### config.mk
export PLATFORM = ihp-sg13g2
export DESIGN_NAME = pipe_skid_reg
export DESIGN_NICKNAME = d
export VERILOG_FILES = /design/src/rtl/pipe_skid_reg.sv
export SDC_FILE = /design/constraint.sdc
export NUM_CORES = 1
export LEC_CHECK = 0
export ABC_AREA = 1
export BUFFER_PORTS_ARGS = -buffer_cell sg13g2_buf_2
export CAP_MARGIN = 20
export CORE_ASPECT_RATIO = 2
export CORE_MARGIN = 20
export CORE_UTILIZATION = 53
export DETAILED_ROUTE_END_ITERATION = 8
export GPL_TIMING_DRIVEN = 0
export MAX_ROUTING_LAYER = Metal4
export PLACE_DENSITY = 0.89
export SYNTH_ARGS = -nofsm -noshare
export SYNTH_HDL_FRONTEND = slang
export SYNTH_SLANG_ARGS = --single-unit
### constraint.sdc
create_clock -name clk -period 1 [get_ports clk]
set_input_delay 0.2 -clock clk [delete_from_list [all_inputs] [get_ports clk]]
set_output_delay 0.2 -clock clk [all_outputs]
set_load 0.1 [all_outputs]
### src/rtl/pipe_skid_reg.sv
// Two-entry skid-buffered pipeline register (main + skid) with flush and NOP bubble output.
// Optional stall/flush statistics counters are enabled by defining PIPE_SKID_STATS_EN.
module pipe_skid_reg #(
  parameter int                DATA_W = 96,
  parameter logic [DATA_W-1:0] BUBBLE = {64'h0, 32'h00000013}
) (
  input  logic              clk,
  input  logic              rst,
  input  logic              flush,
  input  logic              in_valid,
  output logic              in_ready,
  input  logic [DATA_W-1:0] in_data,
  output logic              out_valid,
  input  logic              out_ready,
  output logic [DATA_W-1:0] out_data,
`ifdef PIPE_SKID_STATS_EN
  output logic [31:0]       stall_cnt,
  output logic [15:0]       flush_cnt,
`endif
  output logic [1:0]        dbg_state
);

  typedef enum logic [1:0] {
    ST_EMPTY = 2'd0,
    ST_ONE   = 2'd1,
    ST_FULL  = 2'd2
  } state_t;

  state_t            state_q, state_d;
  logic [DATA_W-1:0] main_q, main_d;
  logic [DATA_W-1:0] skid_q, skid_d;
  logic              main_vld;
  logic              skid_vld;
  logic              in_fire;
  logic              out_fire;

  // Handshake: a beat transfers on a port in any cycle where valid and ready
  // are both high at the rising edge; valid never waits on ready.
  assign main_vld  = (state_q != ST_EMPTY);
  assign skid_vld  = (state_q == ST_FULL);
  assign in_ready  = !skid_vld;
  assign out_valid = main_vld;
  assign out_data  = main_vld ? main_q : BUBBLE;
  assign in_fire   = in_valid && in_ready;
  assign out_fire  = out_valid && out_ready;
  assign dbg_state = state_q;

  always_comb begin
    state_d = state_q;
    main_d  = main_q;
    skid_d  = skid_q;
    case (state_q)
      ST_EMPTY: begin
        if (in_fire) begin
          main_d  = in_data;
          state_d = ST_ONE;
        end
      end
      ST_ONE: begin
        if (in_fire && out_fire) begin
          main_d = in_data;
        end else if (in_fire) begin
          skid_d  = in_data;
          state_d = ST_FULL;
        end else if (out_fire) begin
          state_d = ST_EMPTY;
        end
      end
      ST_FULL: begin
        if (out_fire) begin
          main_d  = skid_q;
          state_d = ST_ONE;
        end
      end
      default: state_d = ST_EMPTY;
    endcase
    // A flush drops everything held; an output fire this cycle has already left.
    if (flush) begin
      state_d = ST_EMPTY;
    end
  end

  always_ff @(posedge clk) begin
    if (rst) begin
      state_q <= ST_EMPTY;
    end else begin
      state_q <= state_d;
    end
    main_q <= main_d;
    skid_q <= skid_d;
  end

`ifdef PIPE_SKID_STATS_EN
  logic [31:0] stall_cnt_q, stall_cnt_d;
  logic [15:0] flush_cnt_q, flush_cnt_d;

  always_comb begin
    stall_cnt_d = stall_cnt_q;
    flush_cnt_d = flush_cnt_q;
    if (out_valid && !out_ready && (stall_cnt_q != 32'hFFFF_FFFF)) begin
      stall_cnt_d = stall_cnt_q + 32'd1;
    end
    if (flush && (flush_cnt_q != 16'hFFFF)) begin
      flush_cnt_d = flush_cnt_q + 16'd1;
    end
  end

  always_ff @(posedge clk) begin
    if (rst) begin
      stall_cnt_q <= 32'd0;
      flush_cnt_q <= 16'd0;
    end else begin
      stall_cnt_q <= stall_cnt_d;
      flush_cnt_q <= flush_cnt_d;
    end
  end

  assign stall_cnt = stall_cnt_q;
  assign flush_cnt = flush_cnt_q;
`endif

endmodule

==> Word level (Yosys, flattened, before mapping) <==
Index checks and enable logic that the tools add are counted.
Widths: inputs -> output; s select.
{ "op_classes": {"eq_ne": 7, "muxes": 11, "bitwise_logic": 1, "n_reduce_logical": 11} }
{ "ops": {"columns": ["op", "count"], "rows": [
  ["$mux 96", 4],
  ["$pmux 96 s3", 1],
  ["$mux 2", 5],
  ["$reduce_and 4->1", 2],
  ["$ne 2x2->1 const B", 3],
  ["$pmux 2 s3", 1],
  ["$logic_and 1x1->1", 3],
  ["$ne 3x3->1 const B", 1],
  ["$reduce_and 3->1", 1],
  ["$reduce_bool 3->1", 1],
  ["$eq 2x1->1 const B", 1],
  ["$eq 2x2->1 const B", 1],
  ["$logic_not 2->1", 1],
  ["$ne 2x1->1 const B", 1],
  ["$reduce_bool 2->1", 1],
  ["$reduce_or 2->1", 1],
  ["$logic_not 1->1", 1],
  ["$not 1->1", 1]
]} }
{ "word_totals": {"register_bits": 194, "input_bits": 101, "output_inout_bits": 100, "elab_cells": 33} }

==> Longest topological paths before layout <==
Gate-level depths: netlist of run 1.
{ "depth": {"ltp_word": 6, "mapped_depth": 10, "mapped_depth_nobuf": 6} }

==> Worst setup path before layout of run 1 <==
Ideal clock, no wire load.
{ "synth_timing": {"path_type": "reg-to-output", "from": "register state_q[1], in the netlist dbg_state[1]", "to": "output out_data[0]", "arrival_time_ps": 1884, "required_time_ps": 800, "setup_slack_ps": -1084, "path_stages_with_launch": 7, "n_path_buf": 3, "cell_sequence": "dfrbpq_1 > buf_8 > nor2_1 > buf_2 > buf_2 > inv_1 > nand2b_1"} }
{ "synth_via": {"elab_chain_len": 2} }
{ "synth_lines": {"columns": ["item", "line_no", "rtl"], "rows": [
  ["start: declaration", "29", "state_t state_q, state_d;"],
  ["start signal: assignment", "87", "state_q <= state_d;"],
  ["$reduce_bool 2->1", "39", "assign main_vld = (state_q != ST_EMPTY);"],
  ["via out_valid", "13", "output logic out_valid,"],
  ["$mux 96", "43", "assign out_data = main_vld ? main_q : BUBBLE;"],
  ["end: declaration", "15", "output logic [DATA_W-1:0] out_data,"]
]} }
The timed path passes the listed nets, and every way through them passes these cells.

==> Final worst setup path of run 1 <==
{ "layout_timing": {"from": "register state_q[1], in the netlist dbg_state[1]", "to": "output out_data[72]"} }
{ "layout_via": {"elab_chain_len": 2} }
{ "layout_lines": {"columns": ["item", "line_no"], "rows": [
  ["$reduce_bool 2->1", "39"],
  ["$mux 96", "43"]
]} }
Every way passes these cells.

==> flow_summary.ini, run 1 <==
[run_status]
status = finished, violations left
violations = max-fanout violations, negative setup slack

[clock_tree]
clock_path_buffers = 3
cts.clk_slew.worst_paths_ns = 0.03
clock_latency_ns = 0.38
tritoncts = done
htreeDepth = 5
root_buffer = buf_8
cts.sinks = 194
cts_made_buffers = 49

[timing]
clock_skew_ns = 0.0126
finalCritPeriodShare = 1.59
finalSetupViolCount = 292
worst_slack_ns = -0.595
setup-tns-final_ns = -106.09
hold_viol = 0
period_minus_slack_ns = 1.59
rsz0062_at_grt = yes
drv_fanout = 1
whs_ns = 0.0270
fmax_ghz = 0.627
report.final.slew_viol_count = 0
worst_slew_pin_slew_ns = 0.241
max_slew_margin = 0.904

[placed_design]
dpl_cell_area_um2 = 23300
dp_cells = 1755
port_buffers = 200
hpwl_mm = 33.7
place_congestion = 0.656

[synthesis]
synth_common_cells = 484 x nand2_1, 194 x dfrbpq_1, 194 x nand3_1
yosys_most_used_dff = dfrbpq_1
yosysTopAreaCell = dfrbpq_1
seq_area_frac_synth = 0.517
ys_seq_elements = 194
yosysTopAreaCellShare = 0.517
syn_avg_cell_area_um2 = 14.4
yosys_warnings = 1
ys_types = 18
synth.cell_area_um2 = 18400
synth.area.top_cells = dfrbpq_1 52%, nand2_1 19%, nand3_1 9.6%, o21ai_1 4.7%, nor2b_1 4.7%
synth_most_common_cell = nand2_1
syn_inst = 1274

[final_layout]
fin_cells = 1908
diodes = 0
drive_above_1_share = 0.337
area_growth_pct = 61.2
nets = 2009
design_area_um2 = 29600

[critical_path]
crit_start = dbg_state[1]$_SDFFE_PP0P_
slowest_stage = dfrbpq_2
critPathArrivalTime_ns = 1.39
critPathMaxFanout = 8
cp.required_ns = 0.80
reg2reg_from = dbg_state[1]$_SDFFE_PP0P_
cp_cell_sequence = buf_8 > buf_16 > nor2_2 > buf_8 > buf_16 > buf_16 > buf_16 > buf_16 > nor2b_2 > buf_8
crit_path_end_kind = primary output
path_common_cell = buf_16
worst-path-buf-inv = 8
cpLargestDelayFamily = buffers and inverters
path_class = register to primary output
critPathMaxStageDelay_ns = 0.20
startpoint_type = register

[die]
die_h_um = 303
initial_utilization = 0.544
ios = 201
dieArea_um2 = 52100
die_w_um = 172
fp-row-count = 68
n_tap_cell = 0
core_um2 = 33800

[pwr]
cellPowerDensity_nw_per_um2 = 793
p_leak_nw = 660
ir_drop_uv = 16300
power_mw = 23.5

[drt]
metal2Wirelength_mm = 33.0
drc = 0
post_drt_wl_per_cell_um = 33.8
vias_per_cell = 6.28
wl_metal3_mm = 22.2
routed_wl_mm = 64.6
vias = 12000
drt-pass1-iter-count = 5
drt_iter0_drc = 1287
ant_nets = 0
route.metal4.wl_mm = 9.32

[run]
drv_cap = 0

[global_routing]
antenna_found_initial = 0
grt_pass1_vias = 10400
track_usage = 0.178
grt_max_degree = 17
grt_pass1_wl_mm = 76.0
grt_remaining_overflow = 0

[hold_path]
hold_class = primary input to register
worstHoldStart = in_data[41]
## placed cells by master, fill, tap and decap left out, types with 2 or more instances in the layout
master | synthesis | layout
buf_8 | 11 | 175
dlygate4sd3_1 | 0 | 69
buf_2 | 23 | 129
nor2_1 | 3 | 2
nor2b_1 | 95 | 2
nand2_1 | 484 | 344
dfrbpq_2 | 0 | 2
inv_1 | 101 | 102
nand2_2 | 2 | 142
nand2b_1 | 3 | 3
dfrbpq_1 | 194 | 192
buf_1 | 29 | 66
nor2b_2 | 0 | 93
nand3_1 | 194 | 194
nor2_2 | 1 | 2
buf_16 | 1 | 60
o21ai_1 | 96 | 96
tiehi | 1 | 194
buf_4 | 34 | 38
## through the flow
stage	util	setup WS, ns
3_5_place_dp	0.688	-1.25
2_1_floorplan	-	-0.387
6_report	0.877	-0.595
5_1_grt	0.877	-0.690
4_1_cts	0.807	-0.655
3_3_place_gp	0.669	-0.270
## sequential cells by signal, indices dropped and copies added (netlist names)
signal and flops:
dbg_state 2, main_q 96, skid_q 96
## path summary, 6_finish.rpt
kind,end,slack [ns],cells after the start
max,out_data[72],-0.59,10
min,skid_q[41]$_DFFE_PP_,0.03,3
max reg2reg,main_q[55]$_DFFE_PP_,-0.47,16
min reg2reg,skid_q[66]$_DFFE_PP_,0.29,2
## where the power goes
| group | total, mW | internal (mW) | switching [mW] |
|---|---|---|---|
| Sequential | 12.6 | 12.0 | 0.527 |
| Clock | 7.42 | 4.76 | 2.66 |
| Combinational | 3.52 | 1.64 | 1.88 |
## cell families (layout without fill, tap and decap cells)
| kind of cell | Yosys count | after routing | share of synthesized area |
|---|---|---|---|
| buffers and inverters | 200 | 641 | 0.0967 |
| other | 1 | 194 | 0.000395 |
| AO/OA/AOI/OAI | 97 | 97 | 0.0479 |
| AND/OR/NAND/NOR | 782 | 782 | 0.338 |
| flip-flops | 194 | 194 | 0.517 |
## timing repair
item,CTS,global route
hold endpoints to repair,66,3
pin swaps,1,12
setup buffers,3,28
hold buffers,66,3
resized for setup,220,261
setup endpoints to repair,290,292
## metal layers
layer | global-route usage | vias up | part of all wire
Metal3 | 0.158 | 1120 | 0.34
Metal5 | - | - | 0
Metal2 | 0.369 | 5622 | 0.51
Metal1 | - | 5247 | -
Metal4 | 0.0126 | 0 | 0.14
## final cells by class
| class | instances | area, µm² |
|---|---|---|
| multi-input combinational | 879 | 7950 |
| tie | 194 | 1410 |
| fill | 856 | 4170 |
| inverter | 102 | 590 |
| buffer | 96 | 1950 |
| clock inverter | 2 | 10.9 |
| clock buffer | 49 | 1500 |
| timing repair buffer | 392 | 6720 |
| sequential | 194 | 9510 |
## worst min-delay path, stage by stage
cell and delay [ns]:
buf_2 0.06, inv_1 0.04, o21ai_1 0.06
Power figures use the tool's default switching activity.
==> inputs of run 2 (changes only) <==
--- a/config.mk
+++ b/config.mk
@@ -8,13 +8,15 @@
 export ABC_AREA = 1
 export BUFFER_PORTS_ARGS = -buffer_cell sg13g2_buf_2
 export CAP_MARGIN = 20
+export CELL_PAD_IN_SITES_DETAIL_PLACEMENT = 1
+export CELL_PAD_IN_SITES_GLOBAL_PLACEMENT = 2
 export CORE_ASPECT_RATIO = 2
 export CORE_MARGIN = 20
-export CORE_UTILIZATION = 53
+export CORE_UTILIZATION = 36
 export DETAILED_ROUTE_END_ITERATION = 8
 export GPL_TIMING_DRIVEN = 0
 export MAX_ROUTING_LAYER = Metal4
-export PLACE_DENSITY = 0.89
+export PLACE_DENSITY = 0.94
 export SYNTH_ARGS = -nofsm -noshare
 export SYNTH_HDL_FRONTEND = slang
 export SYNTH_SLANG_ARGS = --single-unit
==> flow_summary.ini, run 2 (synthesized netlist as in run 1, its figures left out) <==
[run_status]
status = finished, violations left
violations = max-fanout violations, negative setup slack

[placed_design]
port_buffers = 200
dpl_cell_area_um2 = 23300
hpwl_mm = 38.2
dp_cells = 1755
place_congestion = 0.651

[global_routing]
grt_remaining_overflow = 0
track_usage = 0.133
grt_pass1_vias = 10500
grt_max_degree = 17
antenna_found_initial = 0
grt_pass1_wl_mm = 77.6

[clock_tree]
htreeDepth = 5
hold_buffers = 0
clock_latency_ns = 0.30
tritoncts = done
cts.sinks = 194
cts.clk_slew.worst_paths_ns = 0.02
cts_made_buffers = 49
root_buffer = buf_16
clock_path_buffers = 3

[final_layout]
drive_above_1_share = 0.334
diodes = 0
fin_cells = 1856
design_area_um2 = 29000
nets = 1956
area_growth_pct = 57.9
final_cell_mix = 405 x nand2_1, 194 x nand3_1, 194 x tiehi, 192 x dfrbpq_1, 160 x buf_8
mostFrequentLayoutCell = nand2_1

[critical_path]
path_class = register to primary output
startpoint_type = register
cp.required_ns = 0.80
crit_path_end_kind = primary output
reg2reg_from = dbg_state[1]$_SDFFE_PP0P_
r2r_slack_ns = -0.36
critPathMaxFanout = 8
critPathArrivalTime_ns = 1.31
crit_start = dbg_state[1]$_SDFFE_PP0P_

[pwr]
p_sw_mw = 4.82
power_mw = 25.5
cellPowerDensity_nw_per_um2 = 879
power_frac_comb = 0.121
sequentialPowerShare = 0.489
p_leak_nw = 1420
clkPwrFrac = 0.390
swShare = 0.189
ir_drop_uv = 17400
p_int_mw = 20.7

[timing]
drv_fanout = 1
fmax_ghz = 0.663
period_minus_slack_ns = 1.51
rsz0062_at_grt = yes
report.final.slew_viol_count = 0
max_slew_margin = 0.906
finalCritPeriodShare = 1.51
finalSetupViolCount = 292
clock_skew_ns = 0.0109
whs_ns = 0.0832
worst_slew_pin_slew_ns = 0.235
hold_viol = 0
worst_slack_ns = -0.507

[drt]
drc = 0
ant_nets = 0
post_drt_wl_per_cell_um = 27.7
drt_iter0_drc = 433
drt-pass1-iter-count = 4
routed_wl_mm = 51.5
vias = 9617
vias_per_cell = 5.18

[die]
die_h_um = 360
fp-row-count = 83
ios = 201
initial_utilization = 0.368
die_w_um = 200
dieArea_um2 = 71800
n_tap_cell = 0
core_um2 = 50000

[hold_path]
hold_class = primary input to register
worstHoldStart = in_data[60]

[run]
drv_cap = 0
-- run 2: cell types whose count changed in the layout (fill, tap and decap cells not counted) --
| cell | previous run | this run |
|---|---|---|
| dlygate4sd3_1 | 69 | 0 |
| nand2_1 | 344 | 405 |
| nand2_2 | 142 | 81 |
| buf_16 | 60 | 79 |
| buf_1 | 66 | 48 |
| buf_2 | 129 | 147 |
| buf_8 | 175 | 160 |
| buf_4 | 38 | 51 |
| inv_1 | 102 | 101 |
| inv_2 | 0 | 1 |
| nand2b_1 | 3 | 2 |
| nand2b_2 | 0 | 1 |
-- run 2: final timing paths --
check,endpoint,cells past startpoint
max reg2reg,main_q[46]$_DFFE_PP_,12
min reg2reg,skid_q[86]$_DFFE_PP_,2
min,skid_q[60]$_DFFE_PP_,3
max,out_data[5],10
-- run 2: what timing repair did --
item / in CTS / in global routing
setup buffers: 37 / 10
resized for setup: 422 / 43
pin swaps: 11 / 8
endpoints found under the setup margin: 292 / 292
-- run 2: critical path: stages, from the launching register on --
cell and delay [ns]:
dfrbpq_2 0.19, buf_8 0.07, buf_16 0.06, nor2_2 0.03, buf_8 0.08, buf_1 0.10, buf_16 0.10, buf_16 0.07
buf_8 0.08, nor2b_2 0.09, buf_8 0.13
-- run 2: layout make-up --
class,instances,area (µm²)
Fill cell,3254,21000
Tie cell,194,1410
Timing Repair Buffer,339,5660
Clock inverter,2,10.9
Multi-Input combinational cell,879,7730
Clock buffer,50,2230
Buffer,96,1890
Inverter,102,591
Sequential cell,194,9510
-- run 2: per-stage QoR --
stage / worst slack (ns) / setup TNS (ns) / util
after floorplan: -0.387 / -40.80 / -
after CTS: -0.528 / -80.26 / 0.573
final: -0.507 / -79.20 / 0.581
after detailed placement: -1.35 / -216.11 / 0.465
after global routing: -0.588 / -102.99 / 0.581
after global placement: -0.342 / -39.84 / 0.452
-- run 2: metal layers --
layer	GRT usage	up-vias	routed length [µm]
Metal2	0.264	4335	30400
Metal1	-	5154	-
Metal4	0.000306	0	1130
Metal3	0.135	128	19900
Metal5	-	-	0
-- run 2: power groups by stage --
stage | logic (mW) | registers (mW) | clock network (mW)
2_1_floorplan | 1.90 | 12.4 | 0
3_3_place_gp | 2.39 | 12.5 | 0
3_5_place_dp | 2.53 | 12.5 | 0
4_1_cts | 3.00 | 12.5 | 10.0
5_1_grt | 3.37 | 12.5 | 10.4
6_report | 3.09 | 12.5 | 9.94
==> inputs of run 3 (changes only) <==
==> config.mk (replaced) <==
export PLATFORM = ihp-sg13g2
export DESIGN_NAME = pipe_skid_reg
export DESIGN_NICKNAME = d
export VERILOG_FILES = /design/src/rtl/pipe_skid_reg.sv
export SDC_FILE = /design/constraint.sdc
export NUM_CORES = 1
export LEC_CHECK = 0
export BUFFER_PORTS_ARGS = -buffer_cell sg13g2_buf_2
export CAP_MARGIN = 20
export CELL_PAD_IN_SITES_DETAIL_PLACEMENT = 1
export CELL_PAD_IN_SITES_GLOBAL_PLACEMENT = 1
export CORE_ASPECT_RATIO = 2
export CORE_MARGIN = 20
export CORE_UTILIZATION = 47
export DETAILED_ROUTE_END_ITERATION = 8
export GPL_TIMING_DRIVEN = 0
export MAX_ROUTING_LAYER = Metal4
export PLACE_DENSITY = 0.93
export SYNTH_ARGS = -nofsm -noshare
export SYNTH_HDL_FRONTEND = slang
export SYNTH_SLANG_ARGS = --single-unit
==> flow_summary.ini, run 3 <==
[drt]
drt_iter0_drc = 446
routed_wl_mm = 51.5
vias = 7134
ant_nets = 0
post_drt_wl_per_cell_um = 43.5
drt-pass1-iter-count = 4
vias_per_cell = 6.04
drc = 0

[die]
initial_utilization = 0.482
n_tap_cell = 0
die_h_um = 307
dieArea_um2 = 53200
fp-row-count = 69
core_um2 = 34700
ios = 201
die_w_um = 173

[hold_path]
hold_class = primary input to register
worstHoldPathCells = 2

[critical_path]
cp_cell_sequence = buf_16 > or2_2 > buf_16 > buf_1 > buf_8 > buf_8 > buf_8 > and2_2 > buf_8
startpoint_type = register
path_common_cell = buf_8
slowest_stage = dfrbpq_2
critPathMaxFanout = 8
path_class = register to primary output
worst-path-buf-inv = 7
critPathArrivalTime_ns = 1.43
cpLargestDelayFamily = buffers and inverters
critPathMaxStageDelay_ns = 0.20
crit_cells = 9
crit_path_end_kind = primary output
cp.required_ns = 0.80
r2r_cells = 13

[clock_tree]
cts_made_buffers = 49
root_buffer = buf_8
cts.clk_slew.worst_paths_ns = 0.03
cts.sinks = 194
htreeDepth = 5
clock_latency_ns = 0.38
clock_path_buffers = 3
tritoncts = done

[final_layout]
drive_above_1_share = 0.396
nets = 1282
area_growth_pct = 63.4
final_util = 0.787
diodes = 0
fill_cells = 1570
final_cell_mix = 282 x mux2_1, 194 x tiehi, 192 x dfrbpq_1, 132 x buf_8, 121 x buf_16
fin_cells = 1182
mostFrequentLayoutCell = mux2_1

[pwr]
clkPwrFrac = 0.315
power_frac_comb = 0.144
p_sw_mw = 4.78
ir_drop_uv = 34600
p_int_mw = 18.9
power_mw = 23.7
p_leak_nw = 718
swShare = 0.202
cellPowerDensity_nw_per_um2 = 867
sequentialPowerShare = 0.542

[run]
drv_cap = 0

[timing]
worst_slack_ns = -0.630
hold_viol = 0
worst_slew_pin_slew_ns = 0.228
clock_skew_ns = 0.0125
max_slew_margin = 0.909
drv_fanout = 1
period_minus_slack_ns = 1.63
rsz0062_at_grt = yes
fmax_ghz = 0.614
finalCritPeriodShare = 1.63
setup-tns-final_ns = -122.35
report.final.slew_viol_count = 0
finalSetupViolCount = 294

[placed_design]
port_buffers = 200
hpwl_mm = 27.3
place_congestion = 0.677
dp_cells = 1075
pre_cts_slack_ns = -0.917

[global_routing]
grt_pass1_wl_mm = 67.6
grt_max_degree = 17
grt_remaining_overflow = 0
grt_pass1_vias = 7467
track_usage = 0.164
antenna_found_initial = 0

[run_status]
status = finished, violations left
violations = max-fanout violations, negative setup slack

[synthesis]
syn_avg_cell_area_um2 = 26.0
yosysTopAreaCell = dfrbpq_1
yosys_most_used_dff = dfrbpq_1
seq_area_frac_synth = 0.569
ys_types = 22
yosysTopAreaCellShare = 0.569
synth.area.top_cells = dfrbpq_1 57%, mux2_1 31%, and2_1 5.0%, buf_8 2.4%, buf_16 1.9%
syn_inst = 642
synth.cell_area_um2 = 16700
synth_most_common_cell = mux2_1
synth_common_cells = 282 x mux2_1, 194 x dfrbpq_1, 93 x and2_1
ys_seq_elements = 194
yosys_warnings = 1
run 3: path summary, 6_finish.rpt:
path	from	end	slack [ns]
setup reg to reg	dbg_state[1]$_SDFFE_PP0P_	main_q[32]$_DFFE_PP_	-0.48
hold / removal	in_data[87]	skid_q[87]$_DFFE_PP_	0.02
hold reg to reg	skid_q[87]$_DFFE_PP_	skid_q[87]$_DFFE_PP_	0.32
setup / recovery	dbg_state[1]$_SDFFE_PP0P_	out_data[16]	-0.63
run 3: power by group through the flow:
stage,clock (mW),sequential (mW),combinational (mW)
final,7.45,12.8,3.40
after global routing,7.81,12.9,3.55
after CTS,7.27,12.7,3.04
after detailed placement,0,12.8,2.41
after global placement,0,12.7,2.32
after floorplan,0,12.6,1.91
run 3: area by class of cell:
cell class | count | area [µm²] | share of cell area
multi-input combinational | 402 | 6460 | 0.237
clock buffer | 50 | 1510 | 0.0554
buffer | 43 | 1600 | 0.0585
timing repair buffer | 297 | 6810 | 0.249
tie | 194 | 1410 | 0.0516
sequential | 194 | 9510 | 0.348
clock inverter | 2 | 10.9 | 0.000399
run 3: repair_timing:
item | 4_1_cts | 5_1_grt
hold buffers | 3 | 9
pin swaps | 3 | 2
gates resized for setup | 395 | 77
endpoints found under the hold margin | 3 | 9
setup buffers | 32 | 13
endpoints found under the setup margin | 281 | 294
run 3: logic make-up (layout without fill, tap and decap cells):
family,Yosys count,in the layout,synth area share
simple gates,110,110,0.0605
compound gates,4,4,0.00228
other cells,1,194,0.000434
mux,288,288,0.313
flops,194,194,0.569
buf+inv,45,392,0.0547
run 3: layer usage:
metal	GRT usage	up-vias	wire length, µm
Metal4	0.00103	0	1740
Metal3	0.150	182	18700
Metal5	-	-	0
Metal2	0.346	3673	31000
Metal1	-	3279	-
run 3: worst reg2reg max path: cells and delay by family (launching register included):
kind            cells  stage delay [ns]
compound gates      1             0.09
buf+inv            10             0.81
flops               1             0.21
mux                 1             0.18
simple gates        1             0.10
run 3: through the flow:
stage          cell area (µm²)  hold slack [ns]
2_1_floorplan            18800            0.297
3_3_place_gp             20600            0.307
3_5_place_dp             20900            0.308
4_1_cts                  26100        0.0000630
5_1_grt                  27300         -0.00929
6_report                 27300           0.0241
